<file path="config.mk">
export PLATFORM = ihp-sg13g2
export DESIGN_NAME = seq_restoring_divider
export DESIGN_NICKNAME = d
export VERILOG_FILES = /design/src/rtl/seq_restoring_divider.sv
export SDC_FILE = /design/constraint.sdc
export NUM_CORES = 1
export LEC_CHECK = 0
export ABC_CLOCK_PERIOD_IN_PS = 2450
export BUFFER_PORTS_ARGS = -buffer_cell sg13g2_buf_2
export CORE_UTILIZATION = 57
export DETAILED_ROUTE_END_ITERATION = 6
export GPL_TIMING_DRIVEN = 0
export MAX_ROUTING_LAYER = Metal4
export PLACE_DENSITY = 0.81
export SETUP_SLACK_MARGIN = 0.3
export SLEW_MARGIN = 0
export SYNTH_ARGS = -nofsm -noshare
export SYNTH_HDL_FRONTEND = slang
export SYNTH_SLANG_ARGS = --single-unit
export TNS_END_PERCENT = 5
</file>
<file path="constraint.sdc">
create_clock -name clk -period 2.45 [get_ports clk]
set_input_delay 0.49 -clock clk [delete_from_list [all_inputs] [get_ports clk]]
set_output_delay 0.49 -clock clk [all_outputs]
set_load 0.02 [all_outputs]
</file>
<file path="src/rtl/seq_restoring_divider.sv">
// Purpose: unsigned restoring divider, one trial subtraction per clock, start/done handshake.
// Latency: WIDTH+1 cycles from accepting edge to done (1 cycle when divisor is zero).
// Backpressure: start is ignored while an operation runs; a start in the FIN cycle is accepted.
module seq_restoring_divider #(
    parameter int WIDTH = 4
) (
    input  logic             clk,
    input  logic             rst_n,
    input  logic             start,
    input  logic [WIDTH-1:0] dividend,
    input  logic [WIDTH-1:0] divisor,
    output logic             busy,
    output logic             done,
    output logic [WIDTH-1:0] quotient,
    output logic [WIDTH-1:0] remainder,
    output logic             div_by_zero
);

    localparam int CW = $clog2(WIDTH);
    localparam logic [CW-1:0] LAST_STEP = CW'(WIDTH - 1);

    typedef enum logic [1:0] {
        S_IDLE = 2'd0,
        S_RUN  = 2'd1,
        S_FIN  = 2'd2
    } state_t;

    state_t           state;
    logic [WIDTH-1:0] dvs_q;     // latched divisor
    logic [WIDTH-1:0] rem_q;     // partial remainder; always < divisor so WIDTH bits hold it
    logic [WIDTH-1:0] quo_q;     // dividend shifts out the top, quotient bits shift in
    logic [CW-1:0]    step_q;
    logic             dz_q;      // result being assembled is a divide-by-zero

    logic [WIDTH:0]   trial;
    logic [WIDTH:0]   diff;
    logic             accept;

    // Shift next dividend bit into the remainder and try subtracting the divisor;
    // the top bit of the WIDTH+1-bit difference is the borrow.
    assign trial  = {rem_q, quo_q[WIDTH-1]};
    assign diff   = trial + {1'b1, ~dvs_q} + {{WIDTH{1'b0}}, 1'b1};
    assign accept = start && ((state == S_IDLE) || (state == S_FIN));

    // Control FSM, datapath and registered outputs; outputs lag state by one edge.
    always_ff @(posedge clk) begin
        if (!rst_n) begin
            state       <= S_IDLE;
            dvs_q       <= '0;
            rem_q       <= '0;
            quo_q       <= '0;
            step_q      <= '0;
            dz_q        <= 1'b0;
            busy        <= 1'b0;
            done        <= 1'b0;
            quotient    <= '0;
            remainder   <= '0;
            div_by_zero <= 1'b0;
        end else begin
            busy <= (state == S_RUN);
            done <= (state == S_FIN);
            if (state == S_FIN) begin
                quotient    <= quo_q;
                remainder   <= rem_q;
                div_by_zero <= dz_q;
            end

            case (state)
                S_IDLE, S_FIN: begin
                    if (accept) begin
                        if (divisor != '0) begin
                            dvs_q  <= divisor;
                            rem_q  <= '0;
                            quo_q  <= dividend;
                            step_q <= '0;
                            dz_q   <= 1'b0;
                            state  <= S_RUN;
                        end else begin
                            // Divide-by-zero skips iteration: quotient saturates, dividend passes through.
                            rem_q <= dividend;
                            quo_q <= '1;
                            dz_q  <= 1'b1;
                            state <= S_FIN;
                        end
                    end else begin
                        state <= S_IDLE;
                    end
                end
                S_RUN: begin
                    if (!diff[WIDTH]) begin
                        rem_q <= diff[WIDTH-1:0];
                        quo_q <= {quo_q[WIDTH-2:0], 1'b1};
                    end else begin
                        rem_q <= trial[WIDTH-1:0];
                        quo_q <= {quo_q[WIDTH-2:0], 1'b0};
                    end
                    step_q <= step_q + CW'(1);
                    if (step_q == LAST_STEP) begin
                        state <= S_FIN;
                    end
                end
                default: state <= S_IDLE;
            endcase
        end
    end

endmodule

</file>
==> results of run 1 <==
[layout make-up]
class	count	area (µm²)
inverters	6	32.7
multi-input cells	119	1200
plain buffers	6	47.2
fillers	222	1210
tie cells	28	203
repair buffers	27	234
flip-flops and latches	28	1370
clock buffers	5	45.4
[worst min path at each step]
stage | end | slack (ns)
floorplan | dvs_q[0]$_SDFFE_PN0P_ | 0.29
global placement | remainder[2]$_SDFFE_PN0P_ | 0.30
detailed placement | remainder[3]$_SDFFE_PN0P_ | 0.30
CTS | remainder[3]$_SDFFE_PN0P_ | 0.32
global route | remainder[1]$_SDFFE_PN0P_ | 0.34
finish | remainder[3]$_SDFFE_PN0P_ | 0.32
[power by group through the flow]
| stage | combinational, mW | clock, mW | sequential (mW) |
|---|---|---|---|
| final | 0.107 | 0.128 | 0.653 |
| after global routing | 0.120 | 0.151 | 0.653 |
| after CTS | 0.105 | 0.131 | 0.653 |
| after detailed placement | 0.105 | 0 | 0.666 |
| after global placement | 0.0986 | 0 | 0.665 |
| after floorplan | 0.0772 | 0 | 0.662 |
[cells by family (layout without fill, tap and decap cells)]
group           Yosys count  after routing  synth area share
compound gates           36             36             0.140
xor+xnor                  6              6            0.0327
buf+inv                  12             44            0.0300
flops                    28             28             0.516
mux                       8              8            0.0546
other cells               1             28           0.00273
simple gates             69             69             0.224
[routing by layer]
metal / GRT usage / vias up
Metal3: 0.0961 / 43
Metal4: 0 / 0
Metal1: - / 669
Metal2: 0.185 / 524
Metal5: - / -
[placed cells by master, fill, tap and decap left out]
master and n:
tiehi 28, a21o_1 2, nor3_1 3, nor4_1 3, and2_1 8, a21oi_1 13
nor2b_2 1, nand3b_1 3, buf_1 10, a22oi_1 7, a221oi_1 5, buf_2 28
nor2_1 26, nand2b_1 11, dfrbpq_1 28, xnor2_1 6, nand3_1 5, o21ai_1 9
nand4_1 1, nor2b_1 5, inv_1 6, mux2_1 8, nand2_1 3
[critical path, delay by kind of cell]
family,cells,cell delay [ns]
compound gates,1,0.06
buf+inv,3,0.31
simple gates,5,0.78
[flip-flops by register name, summed over array words and instances (netlist names)]
name,cells
busy,1
quotient,4
div_by_zero,1
quo_q,4
state,2
step_q,2
dvs_q,4
remainder,4
dz_q,1
done,1
rem_q,4
[through the flow]
| step | hold WS [ns] | power [mW] | utilization |
|---|---|---|---|
| final | 0.316 | 0.888 | 0.721 |
| after global routing | 0.343 | 0.924 | 0.721 |
| after CTS | 0.319 | 0.889 | 0.721 |
| after detailed placement | 0.301 | 0.771 | 0.710 |
| after global placement | 0.297 | 0.764 | 0.700 |
| after floorplan | 0.288 | 0.739 | - |
==> flow_summary_export.csv, run 1 <==
group,metric,value,unit
synthesis,ys_seq_elements,28,
detailed_routing,top_layer_used,"Metal4",
min_path,min_from,"remainder[3]$_SDFFE_PN0P_",
global_routing,grt_use_total,0.0940,
synthesis,ys_types,23,
clocking,root_buffer,"buf_2",
global_routing,grt_overflow_total,0,
sta,worst_slew_pin_slew,0.421,ns
detailed_routing,firstDrtPassIters,4,
worst_setup_path,regToRegSetupSlack,1.13,ns
sta,relSlewSlack,0.832,
power_and_ir_drop,p_leak,86.7,nW
detailed_routing,drtAntennaViolNets,0,
sta,tns,0,ns
synthesis,yosys_warnings,1,
clocking,clock_latency,0.21,ns
floorplanning,start_util,0.612,
worst_setup_path,crit_end,"quo_q[0]$_SDFFE_PN0P_",
min_path,hold_class,"flip-flop to flip-flop",
synthesis,yosysTopAreaCellShare,0.516,
floorplanning,core,4350,µm²
floorplanning,die_w,103,µm
floorplanning,die_h,103,µm
detailed_routing,drt-wirelength-per-cell,21.5,µm
worst_setup_path,crit_chain,"buf_2 -> nor4_1 -> nand2b_1 -> buf_2 -> buf_1 -> nor2_1 -> nor3_1 -> a21oi_1 -> nor2_1",
sta,grt_setup_unrepaired,"false",
layout,finalNetCount,232,
sta,drv_slew,0,
layout,fin_cells,219,
layout,areaGrowthSynthToFinish,17.9,%
clocking,ctsResizeCount,0,
flow_run,drv_cap,0,
global_routing,grt_pass1_wl,7.88,mm
sta,finalHoldViolCount,0,
placement,pre_cts_slack,0.711,ns
worst_setup_path,rr_worst_depth,6,
floorplanning,rows,17,
layout,diodes,0,
worst_setup_path,startpoint_type,"primary input",
synthesis,ys_top_cells_by_count,"28 x dfrbpq_1, 26 x nor2_1, 13 x a21oi_1",
worst_setup_path,max_stage_delay,0.38,ns
detailed_routing,drc_errors,0,
placement,io_buffers,21,
clocking,cts_buffers,5,
detailed_routing,vias_per_cell,5.64,
worst_setup_path,cp_max_fo,8,
power_and_ir_drop,p_switching,0.163,mW
floorplanning,die-area,10700,µm²
worst_setup_path,cp-end-kind,"flip-flop",
global_routing,antenna_found_initial,0,
synthesis,syn_inst,160,
layout,drive_gt1_frac,0.132,
detailed_routing,wl_metal4,192,µm
power_and_ir_drop,seq_power_share,0.736,
sta,finalClockSkew,0.00927,ns
power_and_ir_drop,clock_power_share,0.144,
floorplanning,io_pins,22,
synthesis,seq_area_frac_synth,0.516,
power_and_ir_drop,p_int,0.725,mW
detailed_routing,wl,4.72,mm
global_routing,grt_max_degree,9,
synthesis,avgSynthCellArea,16.6,µm²
placement,place_area,3090,µm²
worst_setup_path,critPathSlowestCell,"nor4_1",
power_and_ir_drop,ir_drop,3.55,mV
worst_setup_path,r2r_start,"rem_q[1]$_SDFFE_PN0P_",
synthesis,ys_top_cells_by_area,"dfrbpq_1 52%, nor2_1 7.1%, mux2_1 5.5%",
synthesis,yosys.cell_count.top_type,"dfrbpq_1",
sta,setup_ws,0.923,ns
clocking,hold_buffers,0,
worst_setup_path,setup.worst_path.start,"divisor[3]",
detailed_routing,num_vias,1236,
sta,min_period_over_period,0.623,
clocking,cts_buffer_depth,2,
clocking,cts.sinks,28,
detailed_routing,drt-initial-drc-count,127,
floorplanning,nWellTaps,0,
worst_setup_path,crit_type,"primary input to flip-flop",
placement,dp.cells,214,
global_routing,grt_pass1_vias,1277,
power_and_ir_drop,combPwrFrac,0.120,
clocking,cts_tree,"done",
outcome,outcome,"finished clean",
worst_setup_path,r2r_end,"rem_q[2]$_SDFFE_PN0P_",
clocking,post-cts-setup-buffers,0,
clocking,path_clk_slew,0.08,ns
min_path,holdPathStages,2,
sta,min_period,1.53,ns
clocking,htree_levels,2,
layout,final_area,3140,µm²
synthesis,synthesis.area,2660,µm²
worst_setup_path,cp_data_arrival_time,1.62,ns
sta,fanout_violations,0,
sta,fmax,655,MHz
detailed_routing,wl_metal2,2.49,mm
sta,setup_viol_count_final,0,
placement,dp_hpwl,3.85,mm
power_and_ir_drop,power_density,283,nW/µm²
synthesis,yosys.area.top_type,"dfrbpq_1",
placement,gp_congestion,0.633,
worst_setup_path,required,2.55,ns
synthesis,synth_ff_type,"dfrbpq_1",
power_and_ir_drop,swShare,0.184,
detailed_routing,wl_metal3,2.03,mm
(Power assumes the default switching activity.)
==> inputs of run 2 (changes only) <==
ABC_CLOCK_PERIOD_IN_PS = 1300   (was 2450)
CORE_ASPECT_RATIO = 0.75   (was not set)
CORE_UTILIZATION = 51   (was 57)
PLACE_DENSITY = 0.77   (was 0.81)
clock period = 1.3 ns   (was 2.45 ns; I/O delays follow)
==> flow_summary_export.csv, run 2 (synthesized netlist as in run 1, its figures left out) <==
group,metric,value,unit
sta,fmax,823,MHz
clocking,cts_buffer_depth,2,
detailed_routing,vias_per_cell,5.99,
worst_setup_path,crit_top_cell,"a221oi_1",
worst_setup_path,crit_chain,"nand2b_2 -> a221oi_1 -> a22oi_1 -> xnor2_1 -> a221oi_1 -> a221oi_1",
global_routing,grt_pass1_wl,8.66,mm
clocking,htree_levels,2,
sta,finalClockSkew,0.00222,ns
power_and_ir_drop,power_density,552,nW/µm²
worst_setup_path,cp_max_fo,4,
worst_setup_path,crit_type,"flip-flop to flip-flop",
worst_setup_path,cp_data_arrival_time,1.28,ns
sta,grt_setup_unrepaired,"true",
worst_setup_path,startpoint_type,"flip-flop",
detailed_routing,num_vias,1426,
sta,min_period,1.22,ns
clocking,cts_tree,"done",
power_and_ir_drop,p_leak,119,nW
layout,mostFrequentLayoutCell,"tiehi",
min_path,min_to,"rem_q[1]$_SDFFE_PN0P_",
sta,holdWs,0.254,ns
layout,diodes,0,
detailed_routing,firstDrtPassIters,4,
sta,setup_viol_count_final,0,
detailed_routing,drt-wirelength-per-cell,23.8,µm
sta,min_period_over_period,0.935,
sta,worst_slew_pin_slew,0.218,ns
placement,place_area,3090,µm²
sta,relSlewSlack,0.913,
floorplanning,die_w,118,µm
worst_setup_path,rr_worst_depth,6,
floorplanning,rows,16,
worst_setup_path,regToRegSetupSlack,0.08,ns
detailed_routing,wl,5.66,mm
clocking,root_buffer,"buf_4",
clocking,path_clk_slew,0.05,ns
flow_run,drv_cap,0,
worst_setup_path,required,1.36,ns
floorplanning,core,5020,µm²
worst_setup_path,r2r_start,"dvs_q[2]$_SDFFE_PN0P_",
clocking,cts.sinks,28,
floorplanning,io_pins,22,
worst_setup_path,r2r_end,"rem_q[2]$_SDFFE_PN0P_",
sta,setup_ws,0.0844,ns
min_path,holdPathStages,3,
placement,io_buffers,21,
outcome,outcome,"finished clean",
power_and_ir_drop,ir_drop,4.11,mV
layout,finalNetCount,248,
clocking,cts_buffers,5,
floorplanning,die_h,97.5,µm
floorplanning,die-area,11500,µm²
sta,drv_slew,0,
detailed_routing,drt-initial-drc-count,172,
placement,pre_cts_slack,-0.179,ns
sta,fanout_violations,0,
min_path,min_from,"rst_n",
floorplanning,nWellTaps,0,
worst_setup_path,critPathSlowestCell,"dfrbpq_2",
layout,final_area,3340,µm²
min_path,hold_class,"primary input to flip-flop",
layout,areaGrowthSynthToFinish,25.7,%
worst_setup_path,max_stage_delay,0.21,ns
global_routing,grt_pass1_vias,1344,
sta,finalHoldViolCount,0,
global_routing,grt_overflow_total,0,
layout,drive_gt1_frac,0.176,
layout,layout_common_cells,"28 x tiehi, 27 x buf_1, 26 x nor2_1",
global_routing,antenna_found_initial,0,
clocking,clock_latency,0.20,ns
floorplanning,start_util,0.530,
global_routing,grt_max_degree,9,
detailed_routing,drtAntennaViolNets,0,
placement,dp_hpwl,4.16,mm
detailed_routing,drc_errors,0,
placement,gp_congestion,0.606,
global_routing,grt_use_total,0.0966,
worst_setup_path,cp-end-kind,"flip-flop",
[run 2: changes by cell type in the layout (fill, tap and decap cells not counted), moves of 2 or more]
cell | previous run | this run
buf_1 | 10 | 27
buf_4 | 0 | 5
dfrbpq_1 | 28 | 23
dfrbpq_2 | 0 | 5
buf_2 | 28 | 25
nand2b_1 | 11 | 9
nand2b_2 | 0 | 2
nor2b_1 | 5 | 3
nor2b_2 | 1 | 3
[run 2: how the worst max path moves through the flow]
| stage | start | to | slack, ns | cells past startpoint |
|---|---|---|---|---|
| 6_report | dvs_q[2]$_SDFFE_PN0P_ | rem_q[2]$_SDFFE_PN0P_ | 0.08 | 6 |
| 5_1_grt | dvs_q[0]$_SDFFE_PN0P_ | rem_q[2]$_SDFFE_PN0P_ | 0.02 | 6 |
| 4_1_cts | dvs_q[2]$_SDFFE_PN0P_ | rem_q[2]$_SDFFE_PN0P_ | 0.13 | 6 |
| 3_5_place_dp | divisor[3] | quo_q[0]$_SDFFE_PN0P_ | -0.18 | 9 |
| 3_3_place_gp | divisor[3] | quo_q[0]$_SDFFE_PN0P_ | -0.03 | 8 |
| 2_1_floorplan | dvs_q[2]$_SDFFE_PN0P_ | rem_q[2]$_SDFFE_PN0P_ | 0.23 | 6 |
[run 2: area by class of cell]
cell class,instances,area [µm²]
inverter,6,34.5
tie,28,203
timing repair buffer,43,354
buffer,6,47.2
fill,259,1680
clock buffer,8,94.3
multi-input combinational,119,1230
sequential,28,1380
[run 2: metrics by stage]
stage	utilization	power, mW	instances	TNS, ns
6_report	0.666	1.85	238	0
5_1_grt	0.666	1.91	238	0
3_3_place_gp	0.607	1.44	208	-0.0328
3_5_place_dp	0.616	1.46	214	-0.681
2_1_floorplan	-	1.39	187	0
4_1_cts	0.650	1.83	229	0
[run 2: routing by layer]
metal   routed length (µm)  track usage  vias up
Metal4                 536      0.00506        0
Metal3                2370        0.102       95
Metal1                   -            -      704
Metal2                2760        0.181      627
Metal5                   0            -        -
[run 2: worst max-delay path, delay by kind of cell (launching register included)]
family	cells	cell delay [ns]
compound gates	4	0.60
flops	1	0.21
simple gates	1	0.12
xor+xnor	1	0.14
[run 2: timing repair]
| item | 4_1_cts | 5_1_grt |
|---|---|---|
| hold buffers | 0 | 0 |
| endpoints found under the setup margin | 19 | 18 |
| pin swaps | 5 | 5 |
| resized for setup | 8 | 4 |
| setup buffers | 7 | 9 |
[run 2: power breakdown]
group	internal [mW]	switching [mW]
Sequential	1.21	0.0264
Clock	0.168	0.192
Combinational	0.106	0.141
Total	1.49	0.359
==> inputs of run 3 (changes only) <==
ABC_CLOCK_PERIOD_IN_PS = 1000   (was 1300)
clock period = 1 ns   (was 1.3 ns; I/O delays follow)
==> flow_summary_export.csv, run 3 (synthesized netlist as in run 1, its figures left out) <==
group,metric,value,unit
outcome,outcome,"complete, but fails checks",
outcome,violations,"negative setup slack",
sta,fmax,761,MHz
sta,fanout_violations,0,
worst_setup_path,cp_max_fo,3,
clocking,path_clk_slew,0.05,ns
worst_setup_path,crit_top_cell,"buf_1",
power_and_ir_drop,swShare,0.203,
sta,drv_slew,0,
detailed_routing,vias_per_cell,6.39,
clocking,cts.sinks,28,
clocking,cts_buffers,5,
detailed_routing,drtAntennaViolNets,0,
placement,dp_hpwl,4.16,mm
power_and_ir_drop,p_leak,111,nW
power_and_ir_drop,total_power,2.49,mW
floorplanning,io_pins,22,
detailed_routing,num_vias,1507,
clocking,clock_latency,0.20,ns
detailed_routing,drc_errors,0,
placement,dp.cells,214,
sta,finalHoldViolCount,0,
power_and_ir_drop,seq_power_share,0.650,
power_and_ir_drop,p_int,1.99,mW
floorplanning,rows,16,
layout,areaGrowthSynthToFinish,42.6,%
worst_setup_path,crit_family,"simple AND/OR/NAND/NOR gates",
clocking,htree_levels,2,
layout,finalNetCount,246,
sta,holdWs,0.195,ns
floorplanning,die_h,97.5,µm
layout,final_area,3790,µm²
sta,worst_slew_pin_slew,0.303,ns
placement,gp_congestion,0.606,
sta,setup_viol_count_final,6,
layout,fill_cells,203,
floorplanning,start_util,0.530,
placement,place_area,3090,µm²
layout,fin_cells,236,
worst_setup_path,cp-end-kind,"flip-flop",
flow_run,drv_cap,0,
worst_setup_path,max_stage_delay,0.20,ns
floorplanning,die_w,118,µm
detailed_routing,drt-wirelength-per-cell,28.3,µm
sta,relSlewSlack,0.879,
sta,min_period,1.31,ns
global_routing,grt_pass1_wl,8.93,mm
layout,mostFrequentLayoutCell,"tiehi",
worst_setup_path,required,1.08,ns
detailed_routing,drt-initial-drc-count,215,
clocking,root_buffer,"buf_4",
worst_setup_path,crit_chain,"buf_1 -> nor2b_1 -> a221oi_1 -> a22oi_1 -> xnor2_1 -> buf_1 -> nand3_1 -> nand4_1",
layout,drive_gt1_frac,0.314,
worst_setup_path,critPathSlowestCell,"dfrbpq_2",
global_routing,grt_max_degree,9,
global_routing,grt_overflow_total,0,
power_and_ir_drop,ir_drop,5.02,mV
placement,io_buffers,21,
worst_setup_path,startpoint_type,"flip-flop",
power_and_ir_drop,power_density,657,nW/µm²
layout,diodes,0,
global_routing,grt_pass1_vias,1370,
sta,finalClockSkew,0.00120,ns
clocking,cts_tree,"done",
sta,min_period_over_period,1.31,
detailed_routing,firstDrtPassIters,4,
power_and_ir_drop,combPwrFrac,0.161,
floorplanning,core,5020,µm²
sta,setup_ws,-0.313,ns
clocking,cts_buffer_depth,2,
worst_setup_path,crit_type,"flip-flop to flip-flop",
global_routing,antenna_found_initial,0,
floorplanning,die-area,11500,µm²
detailed_routing,wl,6.69,mm
layout,layout_common_cells,"28 x tiehi, 19 x buf_1, 17 x nor2_1",
power_and_ir_drop,clock_power_share,0.189,
min_path,hold_class,"primary input to flip-flop",
worst_setup_path,critPathBufInv,2,
global_routing,grt_use_total,0.0991,
sta,grt_setup_unrepaired,"true",
worst_setup_path,cp_data_arrival_time,1.39,ns
power_and_ir_drop,p_switching,0.506,mW
floorplanning,nWellTaps,0,
## run 3: cell count changes in the layout (fill, tap and decap cells not counted), sizes merged
cell / delta
buf: -2
## run 3: worst paths after layout
check / start / endpoint / slack, ns / depth (start not counted)
max: dvs_q[2]$_SDFFE_PN0P_ / rem_q[0]$_SDFFE_PN0P_ / -0.31 / 8
min reg2reg: remainder[1]$_SDFFE_PN0P_ / remainder[1]$_SDFFE_PN0P_ / 0.33 / 2
min: rst_n / rem_q[1]$_SDFFE_PN0P_ / 0.20 / 3
max reg2reg: dvs_q[2]$_SDFFE_PN0P_ / rem_q[0]$_SDFFE_PN0P_ / -0.31 / 8
## run 3: through the flow
stage                     TNS [ns]  setup slack (ns)   util
after detailed placement     -4.25            -0.419  0.616
after global placement       -2.60            -0.273  0.607
after CTS                   -0.797            -0.174  0.702
final                        -1.35            -0.313  0.755
after floorplan             -0.111           -0.0744      -
after global routing         -1.79            -0.384  0.755
## run 3: power groups by stage
stage                     combinational (mW)  sequential [mW]  clock [mW]
final                                  0.402             1.62       0.471
after global routing                   0.429             1.62       0.527
after CTS                              0.324             1.61       0.478
after detailed placement               0.267             1.63           0
after global placement                 0.244             1.63           0
after floorplan                        0.190             1.62           0
## run 3: worst reg2reg max path, stage delays in order, from the launching register on
cell and delay, ns:
dfrbpq_2 0.20, buf_1 0.09, nor2b_1 0.16, a221oi_1 0.08
a22oi_1 0.16, xnor2_1 0.19, buf_1 0.12, nand3_1 0.10
nand4_1 0.09
## run 3: per-layer routing
| layer | track usage | routed length (µm) | vias to the layer above |
|---|---|---|---|
| Metal4 | 0.00969 | 667 | 0 |
| Metal5 | - | 0 | - |
| Metal2 | 0.179 | 3220 | 690 |
| Metal1 | - | - | 703 |
| Metal3 | 0.106 | 2800 | 114 |
## run 3: layout make-up
class	count	area, µm²	share of cell area
sequential	28	1400	0.368
clock buffer	8	94.3	0.0249
tie	28	203	0.0536
timing repair buffer	41	680	0.179
inverter	6	34.5	0.00909
multi-input combinational	119	1300	0.344
buffer	6	79.8	0.0211
## run 3: timing repair
| item | in CTS | in global routing |
|---|---|---|
| setup endpoints to repair | 35 | 39 |
| setup buffers | 7 | 7 |
| pin swaps | 20 | 14 |
| hold buffers | 0 | 0 |
| gates resized for setup | 47 | 24 |
